==> src/rtl/tri_raster_scan.sv <==
// ---------------------------------------------------------------------------
// tri_raster_scan
//
// Takes one triangle, derives its three edge-function coefficients and its
// screen-clipped bounding box, then walks the box one pixel at a time in
// row-major order (y outer, x inner, both ascending). Each sample point is
// sent to an external edge evaluator. The three returned edge values are run
// through the inside test, and covered points leave as fragments over a
// valid/ready handshake. Only one evaluation is ever outstanding.
//
// Ports
//   clk, rst_n              clock, asynchronous active-low reset
//   tri_valid / tri_ready   triangle handshake (ready only while idle)
//   v0x..v2y                triangle vertices, signed fixed point
//   ef_valid                one-cycle evaluation request
//   ef_v*, ef_px/py, ef_a*, ef_b*
//                           latched vertices, sample point, coefficients;
//                           these stay constant for the whole evaluation
//   ef_done, ef_e1..3       evaluator result pulse and the three edge values
//   frag_valid / frag_ready fragment handshake
//   frag_x/y, frag_w0..2    fragment position and captured edge values
//   tri_done                one-cycle pulse when traversal finishes
// ---------------------------------------------------------------------------
module tri_raster_scan #(
    parameter int FRAC_BITS = 8,
    parameter int SCREEN_W  = 64,
    parameter int SCREEN_H  = 64
) (
    input  logic               clk,
    input  logic               rst_n,
    // triangle input
    input  logic               tri_valid,
    output logic               tri_ready,
    input  logic signed [15:0] v0x,
    input  logic signed [15:0] v0y,
    input  logic signed [15:0] v1x,
    input  logic signed [15:0] v1y,
    input  logic signed [15:0] v2x,
    input  logic signed [15:0] v2y,
    // edge evaluator request
    output logic               ef_valid,
    output logic signed [15:0] ef_v0x,
    output logic signed [15:0] ef_v0y,
    output logic signed [15:0] ef_v1x,
    output logic signed [15:0] ef_v1y,
    output logic signed [15:0] ef_v2x,
    output logic signed [15:0] ef_v2y,
    output logic signed [15:0] ef_px,
    output logic signed [15:0] ef_py,
    output logic signed [15:0] ef_a1,
    output logic signed [15:0] ef_a2,
    output logic signed [15:0] ef_a3,
    output logic signed [15:0] ef_b1,
    output logic signed [15:0] ef_b2,
    output logic signed [15:0] ef_b3,
    // edge evaluator response
    input  logic               ef_done,
    input  logic signed [31:0] ef_e1,
    input  logic signed [31:0] ef_e2,
    input  logic signed [31:0] ef_e3,
    // fragment output
    output logic               frag_valid,
    input  logic               frag_ready,
    output logic signed [15:0] frag_x,
    output logic signed [15:0] frag_y,
    output logic signed [31:0] frag_w0,
    output logic signed [31:0] frag_w1,
    output logic signed [31:0] frag_w2,
    output logic               tri_done
);

    localparam logic [2:0] S_IDLE    = 3'd0;
    localparam logic [2:0] S_SETUP   = 3'd1;
    localparam logic [2:0] S_ISSUE   = 3'd2;
    localparam logic [2:0] S_WAIT    = 3'd3;
    localparam logic [2:0] S_TEST    = 3'd4;
    localparam logic [2:0] S_EMIT    = 3'd5;
    localparam logic [2:0] S_ADVANCE = 3'd6;
    localparam logic [2:0] S_DONE    = 3'd7;

    localparam logic signed [15:0] STEP       = 16'(1 << FRAC_BITS);
    localparam logic signed [15:0] X_LIM      = 16'((SCREEN_W - 1) << FRAC_BITS);
    localparam logic signed [15:0] Y_LIM      = 16'((SCREEN_H - 1) << FRAC_BITS);
    // Clearing the fraction of a two's complement value rounds toward -inf,
    // so negative minima floor correctly too.
    localparam logic signed [15:0] FLOOR_MASK = ~16'((1 << FRAC_BITS) - 1);

    function automatic logic signed [15:0] smin3(input logic signed [15:0] a,
                                                 input logic signed [15:0] b,
                                                 input logic signed [15:0] c);
        logic signed [15:0] m;
        m = (a < b) ? a : b;
        return (c < m) ? c : m;
    endfunction

    function automatic logic signed [15:0] smax3(input logic signed [15:0] a,
                                                 input logic signed [15:0] b,
                                                 input logic signed [15:0] c);
        logic signed [15:0] m;
        m = (a > b) ? a : b;
        return (c > m) ? c : m;
    endfunction

    function automatic logic signed [15:0] clip(input logic signed [15:0] v,
                                                input logic signed [15:0] lim);
        if (v < 16'sd0)
            return 16'sd0;
        else if (v > lim)
            return lim;
        else
            return v;
    endfunction

    logic [2:0]         state;
    logic signed [15:0] xmin, xmax, ymax;
    logic signed [15:0] px, py;

    // Clipped box, derived from the vertices latched in IDLE and
    // registered in SETUP.
    logic signed [15:0] box_xlo, box_xhi, box_ylo, box_yhi;
    logic               box_empty;
    logic signed [15:0] px_next, py_next;
    logic               all_ge, all_le, any_nz, covered;

    always_comb begin
        box_xlo   = clip(smin3(ef_v0x, ef_v1x, ef_v2x) & FLOOR_MASK, X_LIM);
        box_ylo   = clip(smin3(ef_v0y, ef_v1y, ef_v2y) & FLOOR_MASK, Y_LIM);
        box_xhi   = clip(smax3(ef_v0x, ef_v1x, ef_v2x), X_LIM);
        box_yhi   = clip(smax3(ef_v0y, ef_v1y, ef_v2y), Y_LIM);
        box_empty = (box_xlo > box_xhi) || (box_ylo > box_yhi);
    end

    always_comb begin
        px_next = px + STEP;
        py_next = py + STEP;
    end

    // Inside test accepts either winding. Zero counts as inside on both
    // sides so that edge pixels are kept. The all-zero case only arises for
    // degenerate triangles, which must produce nothing.
    always_comb begin
        all_ge  = !frag_w0[31] && !frag_w1[31] && !frag_w2[31];
        all_le  = (frag_w0 <= 32'sd0) && (frag_w1 <= 32'sd0) && (frag_w2 <= 32'sd0);
        any_nz  = |{frag_w0, frag_w1, frag_w2};
        covered = (all_ge || all_le) && any_nz;
    end

    assign tri_ready  = (state == S_IDLE);
    assign ef_valid   = (state == S_ISSUE);
    assign frag_valid = (state == S_EMIT);
    assign tri_done   = (state == S_DONE);
    assign ef_px      = px;
    assign ef_py      = py;

    always_ff @(posedge clk or negedge rst_n) begin
        if (!rst_n) begin
            state   <= S_IDLE;
            ef_v0x  <= '0;
            ef_v0y  <= '0;
            ef_v1x  <= '0;
            ef_v1y  <= '0;
            ef_v2x  <= '0;
            ef_v2y  <= '0;
            ef_a1   <= '0;
            ef_a2   <= '0;
            ef_a3   <= '0;
            ef_b1   <= '0;
            ef_b2   <= '0;
            ef_b3   <= '0;
            xmin    <= '0;
            xmax    <= '0;
            ymax    <= '0;
            px      <= '0;
            py      <= '0;
            frag_x  <= '0;
            frag_y  <= '0;
            frag_w0 <= '0;
            frag_w1 <= '0;
            frag_w2 <= '0;
        end else begin
            case (state)
                S_IDLE: begin
                    if (tri_valid) begin
                        ef_v0x <= v0x;
                        ef_v0y <= v0y;
                        ef_v1x <= v1x;
                        ef_v1y <= v1y;
                        ef_v2x <= v2x;
                        ef_v2y <= v2y;
                        state  <= S_SETUP;
                    end
                end
                S_SETUP: begin
                    ef_a1 <= ef_v1y - ef_v0y;
                    ef_b1 <= ef_v0x - ef_v1x;
                    ef_a2 <= ef_v2y - ef_v1y;
                    ef_b2 <= ef_v1x - ef_v2x;
                    ef_a3 <= ef_v0y - ef_v2y;
                    ef_b3 <= ef_v2x - ef_v0x;
                    xmin  <= box_xlo;
                    xmax  <= box_xhi;
                    ymax  <= box_yhi;
                    px    <= box_xlo;
                    py    <= box_ylo;
                    state <= box_empty ? S_DONE : S_ISSUE;
                end
                S_ISSUE: begin
                    state <= S_WAIT;
                end
                S_WAIT: begin
                    if (ef_done) begin
                        frag_w0 <= ef_e1;
                        frag_w1 <= ef_e2;
                        frag_w2 <= ef_e3;
                        state   <= S_TEST;
                    end
                end
                S_TEST: begin
                    if (covered) begin
                        frag_x <= px;
                        frag_y <= py;
                        state  <= S_EMIT;
                    end else begin
                        state  <= S_ADVANCE;
                    end
                end
                S_EMIT: begin
                    // frag_x/y/w only change in TEST/WAIT, so they hold
                    // through any stall here.
                    if (frag_ready)
                        state <= S_ADVANCE;
                end
                S_ADVANCE: begin
                    if (px_next <= xmax) begin
                        px    <= px_next;
                        state <= S_ISSUE;
                    end else if (py_next <= ymax) begin
                        px    <= xmin;
                        py    <= py_next;
                        state <= S_ISSUE;
                    end else begin
                        state <= S_DONE;
                    end
                end
                S_DONE: begin
                    state <= S_IDLE;
                end
                default: begin
                    state <= S_IDLE;
                end
            endcase
        end
    end

endmodule
==> config.mk <==
export PLATFORM = asap7
export DESIGN_NAME = tri_raster_scan
export DESIGN_NICKNAME = d
export VERILOG_FILES = /design/src/rtl/tri_raster_scan.sv
export SDC_FILE = /design/constraint.sdc
export NUM_CORES = 1
export LEC_CHECK = 0
export BUFFER_PORTS_ARGS = -buffer_cell BUFx2_ASAP7_75t_R
export CAP_MARGIN = 20
export CORE_ASPECT_RATIO = 2
export CORE_MARGIN = 1.5
export CORE_UTILIZATION = 52
export CORNER = BC
export CTS_BUF_LIST = BUFx2_ASAP7_75t_R
export CTS_CLUSTER_DIAMETER = 30
export DETAILED_ROUTE_END_ITERATION = 10
export PLACE_DENSITY = 0.79
export SYNTH_ARGS = -nofsm -noshare
export SYNTH_HDL_FRONTEND = slang
export SYNTH_SLANG_ARGS = --single-unit
==> constraint.sdc <==
# times in ps, capacitances in fF
create_clock -name clk -period 660 [get_ports clk]
set_clock_uncertainty 5 [all_clocks]
set_input_delay 66 -clock clk [delete_from_list [all_inputs] [get_ports clk]]
set_output_delay 66 -clock clk [all_outputs]
set_load 2 [all_outputs]
; Word level (Yosys, flattened, before mapping)
; Cells that the tools add are included.
[word_totals]
ff_bits = 403
output_inout_bits = 356
[op_classes]
magnitude_cmp = 23
eq_ne = 13
reduce_logical = 19
addsub = 8
n_mux = 30
[op_table]
columns = op, count
row1 = 2-to-1 mux 16 bit, 20
row2 = > comparator 16 bit, 6
row3 = "less-or-equal comparator 32 x 1 -> 1 bit, second input constant", 3
row4 = OR reduction 96 bit, 1
row5 = subtractor 16 bit, 6
row6 = "> comparator 16 x 15 -> 1 bit, second input constant", 4
row7 = "less-than comparator 16 x 1 -> 1 bit, second input constant", 4
row8 = less-than comparator 16 bit, 4
row9 = case mux 16 bit (2 select lines), 2
row10 = "adder 16 x 10 -> 16 bit, second input constant", 2
row11 = less-or-equal comparator 16 bit, 2
row12 = case mux 3 bit (8 select lines), 1
row13 = 2-to-1 mux 3 bit, 6
row14 = "== test 3 bit, second input constant", 4
row15 = "inequality test 2 bit, second input constant", 4
row16 = AND reduction 2 bit, 4
row17 = "== test 3 x 2 -> 1 bit, second input constant", 2
row18 = AND reduction 3 bit, 2
row19 = logical AND 1 bit, 5
row20 = "== test 3 x 1 -> 1 bit, second input constant", 1
row21 = zero test 1 bit, 3
row22 = zero test 3 bit, 1
row23 = "inequality test 3 bit, second input constant", 1
row24 = logical OR 1 bit, 2
row25 = other kinds (3), 3

; Longest topological paths before layout
; Gate-level depths: netlist (run 1).
[logic_depth]
word_depth = 11
ltp_mapped = 32
ltp_nobuf = 27

; Worst setup path after synthesis (run 1)
; OpenSTA, ideal clock, no wires.
[synth_path]
path_kind = flip-flop to flip-flop
start = register ef_v1y[1]
end = register ymax[10]
path_slack_ps = -52.2
arrival_ps = 701.4
stages_incl_launch_ff = 32
period_less_slack_ps = 712.2
cell_sequence = DFFASRHQNx1 INVx1 OA31x2 OA31x2 MAJx2 OA211x2 OR5x1 AND3x1 MAJx2 MAJx2 MAJx2 MAJx2 MAJx2 MAJx2 FAx1 BUFx2 BUFx2 AND2x2 AOI211x1 MAJx2 MAJx2 MAJx2 OA22x2 OA211x2 BUFx2 OR2x2 BUFx2 OR3x1 OA211x2 AO32x1 OR2x2 AO32x1
[synth_via]
elab_chain_cells = 7
[synth_lines]
columns = element, line_no
row1 = from (decl), 45  ; output logic signed [15:0] ef_v1y,
row2 = from (signal assigned), 187  ; ef_v1y <= v1y;
row3 = > comparator 16 bit, 100  ; m = (a > b) ? a : b;
row4 = 2-to-1 mux 16 bit (*), 100
row5 = > comparator 16 bit, 101  ; return (c > m) ? c : m;
row6 = 2-to-1 mux 16 bit (*), 101
row7 = > comparator 16 x 15 -> 1 bit, 108  ; else if (v > lim)
row8 = 2-to-1 mux 16 bit, 108
row9 = 2-to-1 mux 16 bit (*), 106  ; if (v < 16'sd0)
row10 = to (signal assigned), 202  ; ymax <= box_yhi;
row11 = to (decl), 115  ; logic signed [15:0] xmin, xmax, ymax;
; Mark *: on every way between the ends. The rest lies on a longest branch, timed or not.
; A chain may end at the register's enable or synchronous reset.

; Final worst setup path (run 1)
[layout_path]
start = register ef_v0y[2]
end = register ymax[9]
[layout_via]
elab_chain_cells = 7
[layout_lines]
columns = element, line_no
row1 = from (decl), 43  ; output logic signed [15:0] ef_v0y,
row2 = from (signal assigned), 185  ; ef_v0y <= v0y;
row3 = > comparator 16 bit, 100
row4 = 2-to-1 mux 16 bit (*), 100
row5 = > comparator 16 bit, 101
row6 = 2-to-1 mux 16 bit (*), 101
row7 = > comparator 16 x 15 -> 1 bit, 108
row8 = 2-to-1 mux 16 bit, 108
row9 = 2-to-1 mux 16 bit (*), 106
; Marked as above.

==> results of run 1 <==
==> power groups by stage <==
stage	Combinational, mW	Sequential [mW]	Clock [mW]
final	5.79	1.88	0.442
after floorplan	4.96	1.63	0
after detailed placement	5.61	1.89	0
after global placement	5.55	1.87	0
after global routing	5.97	1.90	0.471
after CTS	5.71	1.86	0.443
==> cells in the mapped netlist (all sizes together) <==
library cell | instances | share of area, %
AO221 | 10 | 0.44
AND5 | 15 | 0.53
XNOR2 | 114 | 5.6
AOI211 | 9 | 0.48
OA21 | 122 | 3.8
AOI21 | 20 | 0.71
TIELO | 1 | 0.013
BUF | 219 | 5.0
NAND2 | 130 | 3.5
OA31 | 13 | 0.87
NOR2 | 209 | 5.6
NAND3 | 1 | 0.049
MAJ | 110 | 4.4
TIEHI | 1 | 0.013
OA22 | 8 | 0.36
OR3 | 52 | 1.4
AO21 | 331 | 8.8
AND3 | 25 | 0.67
OA222 | 3 | 0.16
AND4 | 21 | 0.65
AND2 | 130 | 3.5
INV | 357 | 4.8
AOI22 | 4 | 0.18
OR2 | 29 | 0.77
OR4 | 10 | 0.31
AO22 | 14 | 0.56
DFFASRHQN | 341 | 39
FA | 22 | 1.4
OAI22 | 7 | 0.31
XOR2 | 56 | 2.7
OA211 | 50 | 1.8
AO222 | 3 | 0.16
AO211 | 1 | 0.071
OR5 | 5 | 0.18
AO31 | 3 | 0.21
AO32 | 7 | 0.25
AOI221 | 1 | 0.062
OAI21 | 11 | 0.39
NOR3 | 4 | 0.20
==> routing by layer <==
| layer | GRT usage [%] | share of wire (%) |
|---|---|---|
| M7 | 0 | 0 |
| M6 | 0 | 0 |
| M5 | 3.650 | 4.0 |
| M4 | 6.616 | 16 |
| M3 | 30.95 | 51 |
| M2 | 27.97 | 29 |
==> cells by family (layout without fill, tap and decap cells) <==
logic type | Yosys count | in the layout | share of synthesized area, %
DFF | 341 | 341 | 39.34
adders and majority gates | 132 | 132 | 5.760
xor gates and xnor gates | 170 | 170 | 8.307
buffers and inverters | 576 | 1411 | 9.740
other | 2 | 373 | 0.02663
and+or+nand+nor | 631 | 632 | 17.23
AOI/OAI and AO/OA | 617 | 617 | 19.60
==> final cells by class <==
type | instances | area (µm²) | share of cell area [%]
clock inverter | 7 | 0.4520 | 0.1089
multi-input combinational | 1551 | 167.9 | 40.44
timing repair buffer | 967 | 72.07 | 17.36
tap | 262 | 7.640 | 1.840
inverter | 357 | 15.70 | 3.782
sequential | 341 | 129.3 | 31.13
tie | 373 | 16.32 | 3.930
clock buffer | 80 | 5.832 | 1.405
==> final timing paths <==
check / from / end / slack (ps)
max in group asynchronous: rst_n / frag_w0[17] / 486
min in group asynchronous: rst_n / frag_w1[17] / 16
hold reg to reg: ef_b1[12] / ef_b1[12] / 34
setup / recovery: ef_v0y[2] / ymax[9] / -4
setup reg to reg: ef_v0y[2] / ymax[9] / -4
hold / removal: v1y[7] / ef_v1y[7] / 13
==> state kept, by name, summed over array words and instances (netlist names), 8 cells and up <==
register  cells
ef_b3        16
ef_a1        16
ef_py         8
ef_v2x       16
ef_v0y       16
frag_w1      32
ef_a3        16
ef_v1y       16
ef_b2        16
ef_v2y       16
frag_x        8
ef_v1x       16
frag_w2      32
ef_px         8
frag_w0      32
ef_v0x       16
ef_a2        16
frag_y        8
ef_b1        16
==> through the flow <==
step                      instances  hold WS (ps)  setup slack, ps
after global routing           3938         1.816           -12.61
after CTS                      3923       0.02200           0.4380
after global placement         3453         33.75          -0.8910
after detailed placement       3453         34.18           -11.99
final                          3938         12.85           -3.634
after floorplan                2840         31.56           -17.76
==> tightest hold or removal path, stage by stage <==
cell	delay [ps]
BUFx2	11
BUFx2	12
BUFx2	12
AO21x1	14
==> what timing repair did <==
| item | CTS | global route |
|---|---|---|
| hold buffers | 379 | 11 |
| setup buffers | 3 | 3 |
| endpoints found under the setup margin | 3 | 3 |
| pin swaps | 4 | 4 |
| resized for setup | 11 | 0 |
| cloned | 1 | 0 |
| endpoints found under the hold margin | 231 | 17 |
==> results.ini, run 1 <==
[synth]
yosysWarnings = 1
avgSynthCellArea_um2 = 0.1331
ys_seq_area_share_pct = 39.34
synthCells = 2469
synthesis.area_um2 = 328.6
synth-seq-cells = 341
synthDistinctLibCells = 45

[power_and_ir_drop]
fin_total_pwr_mw = 8.106
p_seq_share_pct = 23.2
ir_drop_uv = 5551
p_int_mw = 4.622
combPwrFrac_pct = 71.4
power_density_mw_per_mm2 = 19530
switching_share_pct = 42.98
clkPwrFrac_pct = 5.4
switchingPower_mw = 3.484
leakagePower_nw = 217.8

[grt]
grt_usage_pct = 14.21
grt_pass1_vias = 25500
grt_pass1_wl_mm = 14.58
grt_start_max_net_pins = 114
grt-ovfl-total = 0

[sta]
fmax_mhz = 1507
period_minus_slack_ps = 663.6
worstMarginPinSlew_ps = 228.3
rsz0062_at_grt = yes
setup_viol = 3
tns_ps = -10.21
final_max_slew_viol_count = 0
timing.final.crit_share_pct = 100.6
setup_ws_ps = -3.634
hold_violations = 0
maxSlewHeadroom_pct = 28.67

[finish]
fill_cells = 2869
layout-drive-gt1-share_pct = 46.52
nNetsFinal = 3863
diodes = 0
fin_util_pct = 66.27
layout_common_cells = BUFx2 (989), INVx1 (354), DFFASRHQNx1 (341), TIEHIx1 (341), AO21x1 (327)
final_common_cell = BUFx2
synthToLayoutAreaGrowth_pct = 26.36
final_area_um2 = 415.2

[clock_network]
h-tree-depth = 2
cts-buffers-inserted = 53
cts_tree = built
clock_latency_ps = 83
path_clk_slew_ps = 23
clock_path_buffers = 3
clock_sinks = 341
root_buffer = BUFx2

[run_status]
status = complete, but fails checks
violations = negative setup slack

[detailed_routing]
wirelength_mm = 9.908
ant_nets = 0
via_per_inst = 7.072
wl_m3_mm = 5.031
drt-initial-drc-count = 614
first_pass_iters = 6
dr_wl_m4_mm = 1.618
via_count = 27850
drc = 0
wl_per_cell_um = 2.516
wl_m2_mm = 2.862

[critical_path]
worstPathRequired_ps = 727
crit_arrival_ps = 731
crit_buf_inv = 2
cpMostUsedCell = MAJx2
endpoint_kind = register
worstSetupPathType = reg2reg
cpPeakStageDelay_ps = 51
cp_num_cells = 28
cp_top_family = simple AND/OR/NAND/NOR gates
start_kind = register
slowest_stage = DFFASRHQNx1
reg2reg_depth = 28
cp_max_fo = 8

[die]
rows = 131
die_x_um = 20.77
die_h_um = 38.55
initial_core_util_pct = 52.45
dieArea_um2 = 800.8
boundaryPins = 553
design.core.area_um2 = 626.5

[min_path]
whs_path_depth = 4
min_path_type = in2reg

[placement]
dpl.hpwl_mm = 7.294
placed_area_um2 = 379.2
globalplace.congestion = 0.6249
io_buffers = 520

[run]
maxCapViolations = 0

Power figures use the tool's default switching activity.
==> inputs of run 2 (changes only) <==
--- a/config.mk
+++ b/config.mk
@@ -5,16 +5,17 @@
 export SDC_FILE = /design/constraint.sdc
 export NUM_CORES = 1
 export LEC_CHECK = 0
+export ABC_CLOCK_PERIOD_IN_PS = 660
 export BUFFER_PORTS_ARGS = -buffer_cell BUFx2_ASAP7_75t_R
 export CAP_MARGIN = 20
 export CORE_ASPECT_RATIO = 2
 export CORE_MARGIN = 1.5
-export CORE_UTILIZATION = 52
+export CORE_UTILIZATION = 40
 export CORNER = BC
 export CTS_BUF_LIST = BUFx2_ASAP7_75t_R
 export CTS_CLUSTER_DIAMETER = 30
 export DETAILED_ROUTE_END_ITERATION = 10
-export PLACE_DENSITY = 0.79
+export PLACE_DENSITY = 0.63
 export SYNTH_ARGS = -nofsm -noshare
 export SYNTH_HDL_FRONTEND = slang
 export SYNTH_SLANG_ARGS = --single-unit
==> results.ini, run 2 (synthesis results as in run 1) <==
[grt]
grt_pass1_vias = 25010
grt_start_max_net_pins = 97
gr-max-usage-layer = M3
use_m4_pct = 4.856
use_m3_pct = 24.74
grt_pass1_wl_mm = 14.74
m2_usage_pct = 23.84
grt_usage_pct = 11.47
grt-ovfl-total = 0

[finish]
layout_common_cells = BUFx2 (1118), INVx1 (354), DFFASRHQNx1 (341), TIEHIx1 (341), AO21x1 (328)
nNetsFinal = 4000
reg_top3 = frag_w0 (32), frag_w1 (32), frag_w2 (32)
final_common_cell = BUFx2
finalNonFillerCells = 4124
fill_cells = 3981
layout-drive-gt1-share_pct = 48.51
fin_util_pct = 52.40
synthToLayoutAreaGrowth_pct = 29.92
diodes = 0

[placement]
io_buffers = 520
dpl.hpwl_mm = 7.692
placed_cells = 3487
globalplace.congestion = 0.5978

[run]
maxCapViolations = 0

[clock_network]
h-tree-depth = 2
cts-buffers-inserted = 56
clock_path_buffers = 3
clock_sinks = 341
path_clk_slew_ps = 21
clock_latency_ps = 86
cts_tree = built
root_buffer = BUFx2

[sta]
worstMarginPinSlew_ps = 252.9
maxSlewHeadroom_pct = 20.96
holdWs_ps = 11.74
rsz0062_at_grt = yes
hold_violations = 0
setup_viol = 0
timing.final.crit_share_pct = 99.50
fmax_mhz = 1523
final_max_slew_viol_count = 0
period_minus_slack_ps = 656.7

[detailed_routing]
wirelength_mm = 10.25
first_pass_iters = 4
via_count = 27770
wl_per_cell_um = 2.485
drc = 0
via_per_inst = 6.734
drt-initial-drc-count = 678
ant_nets = 0

[critical_path]
crit_arrival_ps = 729
worstSetupPathType = reg2reg
cpPeakStageDelay_ps = 48
reg2reg_depth = 28
cpMostUsedCell = MAJx2
cp_max_fo = 7
endpoint_kind = register
r2r_setup_slack_ps = 3
worstPathRequired_ps = 733
start_kind = register
slowest_stage = DFFASRHQNx1

[power_and_ir_drop]
fin_total_pwr_mw = 8.170
ir_drop_uv = 5717
leakagePower_nw = 224.1
power_density_mw_per_mm2 = 19140

[die]
design.core.area_um2 = 814.7
boundaryPins = 553
initial_core_util_pct = 40.33
die_h_um = 43.53
dieArea_mm2 = 0.001013
rows = 149
die_x_um = 23.27

[min_path]
whs_path_depth = 4
min_path_type = in2reg

[run_status]
status = finished clean

[run 2: changes by cell type in the layout (fill, tap and decap cells not counted), sizes merged]
cell	previous run	this run
BUF	1047	1185
INV	364	377
OR2	30	29
[run 2: final cells by class]
| class | count | area, µm² | area share, % |
|---|---|---|---|
| Sequential cell | 341 | 129.3 | 30.28 |
| Tie cell | 373 | 16.32 | 3.822 |
| Multi-Input combinational cell | 1550 | 167.7 | 39.29 |
| Tap cell | 298 | 8.690 | 2.036 |
| Clock buffer | 83 | 6.051 | 1.417 |
| Timing Repair Buffer | 1102 | 81.93 | 19.19 |
| Clock inverter | 20 | 1.196 | 0.2801 |
| Inverter | 357 | 15.70 | 3.679 |
[run 2: critical path: cells and delay by family (launching register included)]
| kind | cells | cell delay, ps |
|---|---|---|
| AOI/OAI and AO/OA | 8 | 166 |
| xor gates and xnor gates | 1 | 26 |
| adders and majority gates | 8 | 168 |
| buffers and inverters | 2 | 37 |
| DFF | 1 | 48 |
| and+or+nand+nor | 9 | 193 |
[run 2: report_power, final]
| part | internal [mW] | total (mW) | leakage, nW | switching [mW] |
|---|---|---|---|---|
| sequential | 1.35 | 1.88 | 39.5 | 0.528 |
| combinational | 3.16 | 5.82 | 180 | 2.66 |
| clock | 0.174 | 0.476 | 4.29 | 0.302 |
| total | 4.68 | 8.17 | 224 | 3.49 |
[run 2: final timing paths]
check	start	to
setup / recovery	ef_v1y[0]	ymax[8]
hold / removal	v1x[12]	ef_v1x[12]
setup reg to reg	ef_v1y[0]	ymax[8]
hold reg to reg	ef_b1[12]	ef_b1[12]
max in group asynchronous	rst_n	ef_a3[9]
min in group asynchronous	rst_n	frag_w1[9]
[run 2: metal layers]
| metal | up-vias | wire, µm |
|---|---|---|
| M3 | 2002 | 5206 |
| M2 | 15350 | 3346 |
| M1 | 10170 | - |
| M5 | 0 | 296 |
| M4 | 245 | 1398 |
| M6 | 0 | 0 |
| M7 | - | 0 |
[run 2: what timing repair did]
item                                   in CTS  in global routing
hold buffers                              391                125
pin swaps                                  10                 17
setup buffers                              11                  7
gates resized for setup                     6                  2
endpoints found under the hold margin     268                125
setup endpoints to repair                   5                 11
[run 2: metrics by stage]
stage	area, µm²	setup WS [ps]	TNS [ps]
2_1_floorplan	345.2	-17.76	-53.29
3_3_place_gp	380.2	-1.590	-4.737
3_5_place_dp	380.2	-11.63	-34.37
4_1_cts	417.1	0.7828	0
5_1_grt	426.9	-10.32	-20.75
6_report	426.9	3.282	0
==> inputs of run 3 (changes only) <==
--- a/config.mk
+++ b/config.mk
@@ -15,7 +15,8 @@
 export CTS_BUF_LIST = BUFx2_ASAP7_75t_R
 export CTS_CLUSTER_DIAMETER = 30
 export DETAILED_ROUTE_END_ITERATION = 10
-export PLACE_DENSITY = 0.63
+export HOLD_SLACK_MARGIN = 12.0
+export PLACE_DENSITY = 0.74
 export SYNTH_ARGS = -nofsm -noshare
 export SYNTH_HDL_FRONTEND = slang
 export SYNTH_SLANG_ARGS = --single-unit
==> results.ini, run 3 (synthesis results as in run 1) <==
[critical_path]
worstSetupPathType = reg2reg
cpMostUsedCell = MAJx2
start_kind = register
cp_max_fo = 8
cpPeakStageDelay_ps = 53
crit_arrival_ps = 732
slowest_stage = DFFASRHQNx1
endpoint_kind = register
worstPathRequired_ps = 733

[clock_network]
cts-buffers-inserted = 55
clock_sinks = 341
cts_tree = built
clock_path_buffers = 3
h-tree-depth = 2
root_buffer = BUFx2
path_clk_slew_ps = 22
clock_latency_ps = 84

[die]
initial_core_util_pct = 40.33
die_h_um = 43.53
die_x_um = 23.27
design.core.area_um2 = 814.7
rows = 149
dieArea_mm2 = 0.001013
boundaryPins = 553

[sta]
rsz0062_at_grt = yes
setup_ws_ps = 0.7586
setup_viol = 0
final_max_slew_viol_count = 97
maxSlewHeadroom_pct = -51.75
period_minus_slack_ps = 659.2
fmax_mhz = 1517
timing.final.crit_share_pct = 99.89
hold_violations = 0
holdWs_ps = 23.80
worstMarginPinSlew_ps = 485.6

[placement]
io_buffers = 520
dpl.hpwl_mm = 7.330
post-place-ws_ps = -11.12
globalplace.congestion = 0.5841

[finish]
diodes = 0
final_common_cell = BUFx2
fill_cells = 3730
layout_common_cells = BUFx2 (1229), INVx1 (353), DFFASRHQNx1 (341), TIEHIx1 (341), AO21x1 (327)
reg_top3 = frag_w0 (32), frag_w1 (32), frag_w2 (32)
layout-drive-gt1-share_pct = 49.99
fin_util_pct = 53.46
synthToLayoutAreaGrowth_pct = 32.55
nNetsFinal = 4117

[power_and_ir_drop]
switching_share_pct = 42.20
leakagePower_nw = 229.4
p_seq_share_pct = 22.4
p_int_mw = 4.902
switchingPower_mw = 3.579
clkPwrFrac_pct = 5.4
power_density_mw_per_mm2 = 19470
combPwrFrac_pct = 72.2
ir_drop_uv = 5421

[grt]
grt_pass1_wl_mm = 15.09
grt_start_max_net_pins = 129
grt_usage_pct = 11.72
grt-ovfl-total = 0
grt_pass1_vias = 26250

[detailed_routing]
first_pass_iters = 4
drt-initial-drc-count = 737
via_per_inst = 6.793
ant_nets = 0
wl_m2_mm = 3.163
wirelength_mm = 10.50
wl_m3_mm = 5.441
wl_per_cell_um = 2.480
dr_wl_m4_mm = 1.543
drc = 0
via_count = 28760

[run]
maxCapViolations = 0

[run_status]
status = complete, but fails checks
violations = max-slew violations

[min_path]
min_path_type = in2reg

-- run 3: changes by cell type in the layout (fill, tap and decap cells not counted), moves of 2 or more --
cell,previous run,this run
AND2x2,127,125
BUFx4f,2,0
INVx2,21,18
AND2x4,3,5
BUFx2,1118,1229
INVx3,0,2
BUFx3,56,53
-- run 3: cell type report --
class / instances / area, µm² / area share (%)
multi-input cells: 1551 / 167.9 / 38.56
clock inverters: 18 / 1.108 / 0.2544
flip-flops and latches: 341 / 129.3 / 29.68
repair buffers: 1219 / 90.94 / 20.88
tie cells: 373 / 16.32 / 3.746
clock buffers: 76 / 5.540 / 1.272
inverters: 357 / 15.72 / 3.609
well taps: 298 / 8.690 / 1.995
-- run 3: repair_timing --
| action | CTS | global route |
|---|---|---|
| endpoints found under the setup margin | 6 | 6 |
| hold buffers | 588 | 46 |
| cloned | 0 | 1 |
| pin swaps | 15 | 11 |
| setup buffers | 9 | 10 |
| resized for setup | 9 | 6 |
| hold endpoints to repair | 327 | 53 |
-- run 3: worst max-delay path, delay by kind of cell (launching register included) --
family	cells	cell delay [ps]
and+or+nand+nor	9	191
adders and majority gates	8	167
AOI/OAI and AO/OA	8	165
DFF	1	53
buffers and inverters	2	44
xor gates and xnor gates	1	23
-- run 3: stage by stage --
step	area [µm²]	setup TNS, ps	power [mW]	instances
global route	435.5	-30.77	8.747	4233
floorplan	345.2	-53.29	6.589	2840
detailed placement	380.0	-31.49	7.498	3484
finish	435.5	0	8.481	4233
global placement	380.0	-14.62	7.464	3484
CTS	430.7	-2.126	8.341	4175
-- run 3: final timing paths --
kind,endpoint,start,slack [ps],depth (start not counted)
setup / recovery,ymax[10],ef_v0y[1],0.8,28
hold / removal,ef_v1y[7],v1y[7],24,5
setup reg to reg,ymax[10],ef_v0y[1],0.8,28
hold reg to reg,xmax[11],xmax[11],34,1
max in group asynchronous,frag_y[14],rst_n,435,8
min in group asynchronous,ef_v0y[0],rst_n,32,6
-- run 3: power groups by stage --
stage | clock network (mW) | logic [mW] | registers, mW
after global routing | 0.498 | 6.33 | 1.92
after detailed placement | 0 | 5.59 | 1.91
after CTS | 0.467 | 5.99 | 1.88
after global placement | 0 | 5.56 | 1.90
final | 0.462 | 6.12 | 1.90
after floorplan | 0 | 4.96 | 1.63
-- run 3: per-layer routing --
metal  up-vias  part of all wire [%]  track usage, %
M7           -                     0               0
M6           0                 0.019               0
M5           2                   3.3           2.625
M4         282                    15           4.668
M3        2445                    52           25.69
M2       15630                    30           23.90
M1       10400                     -               -
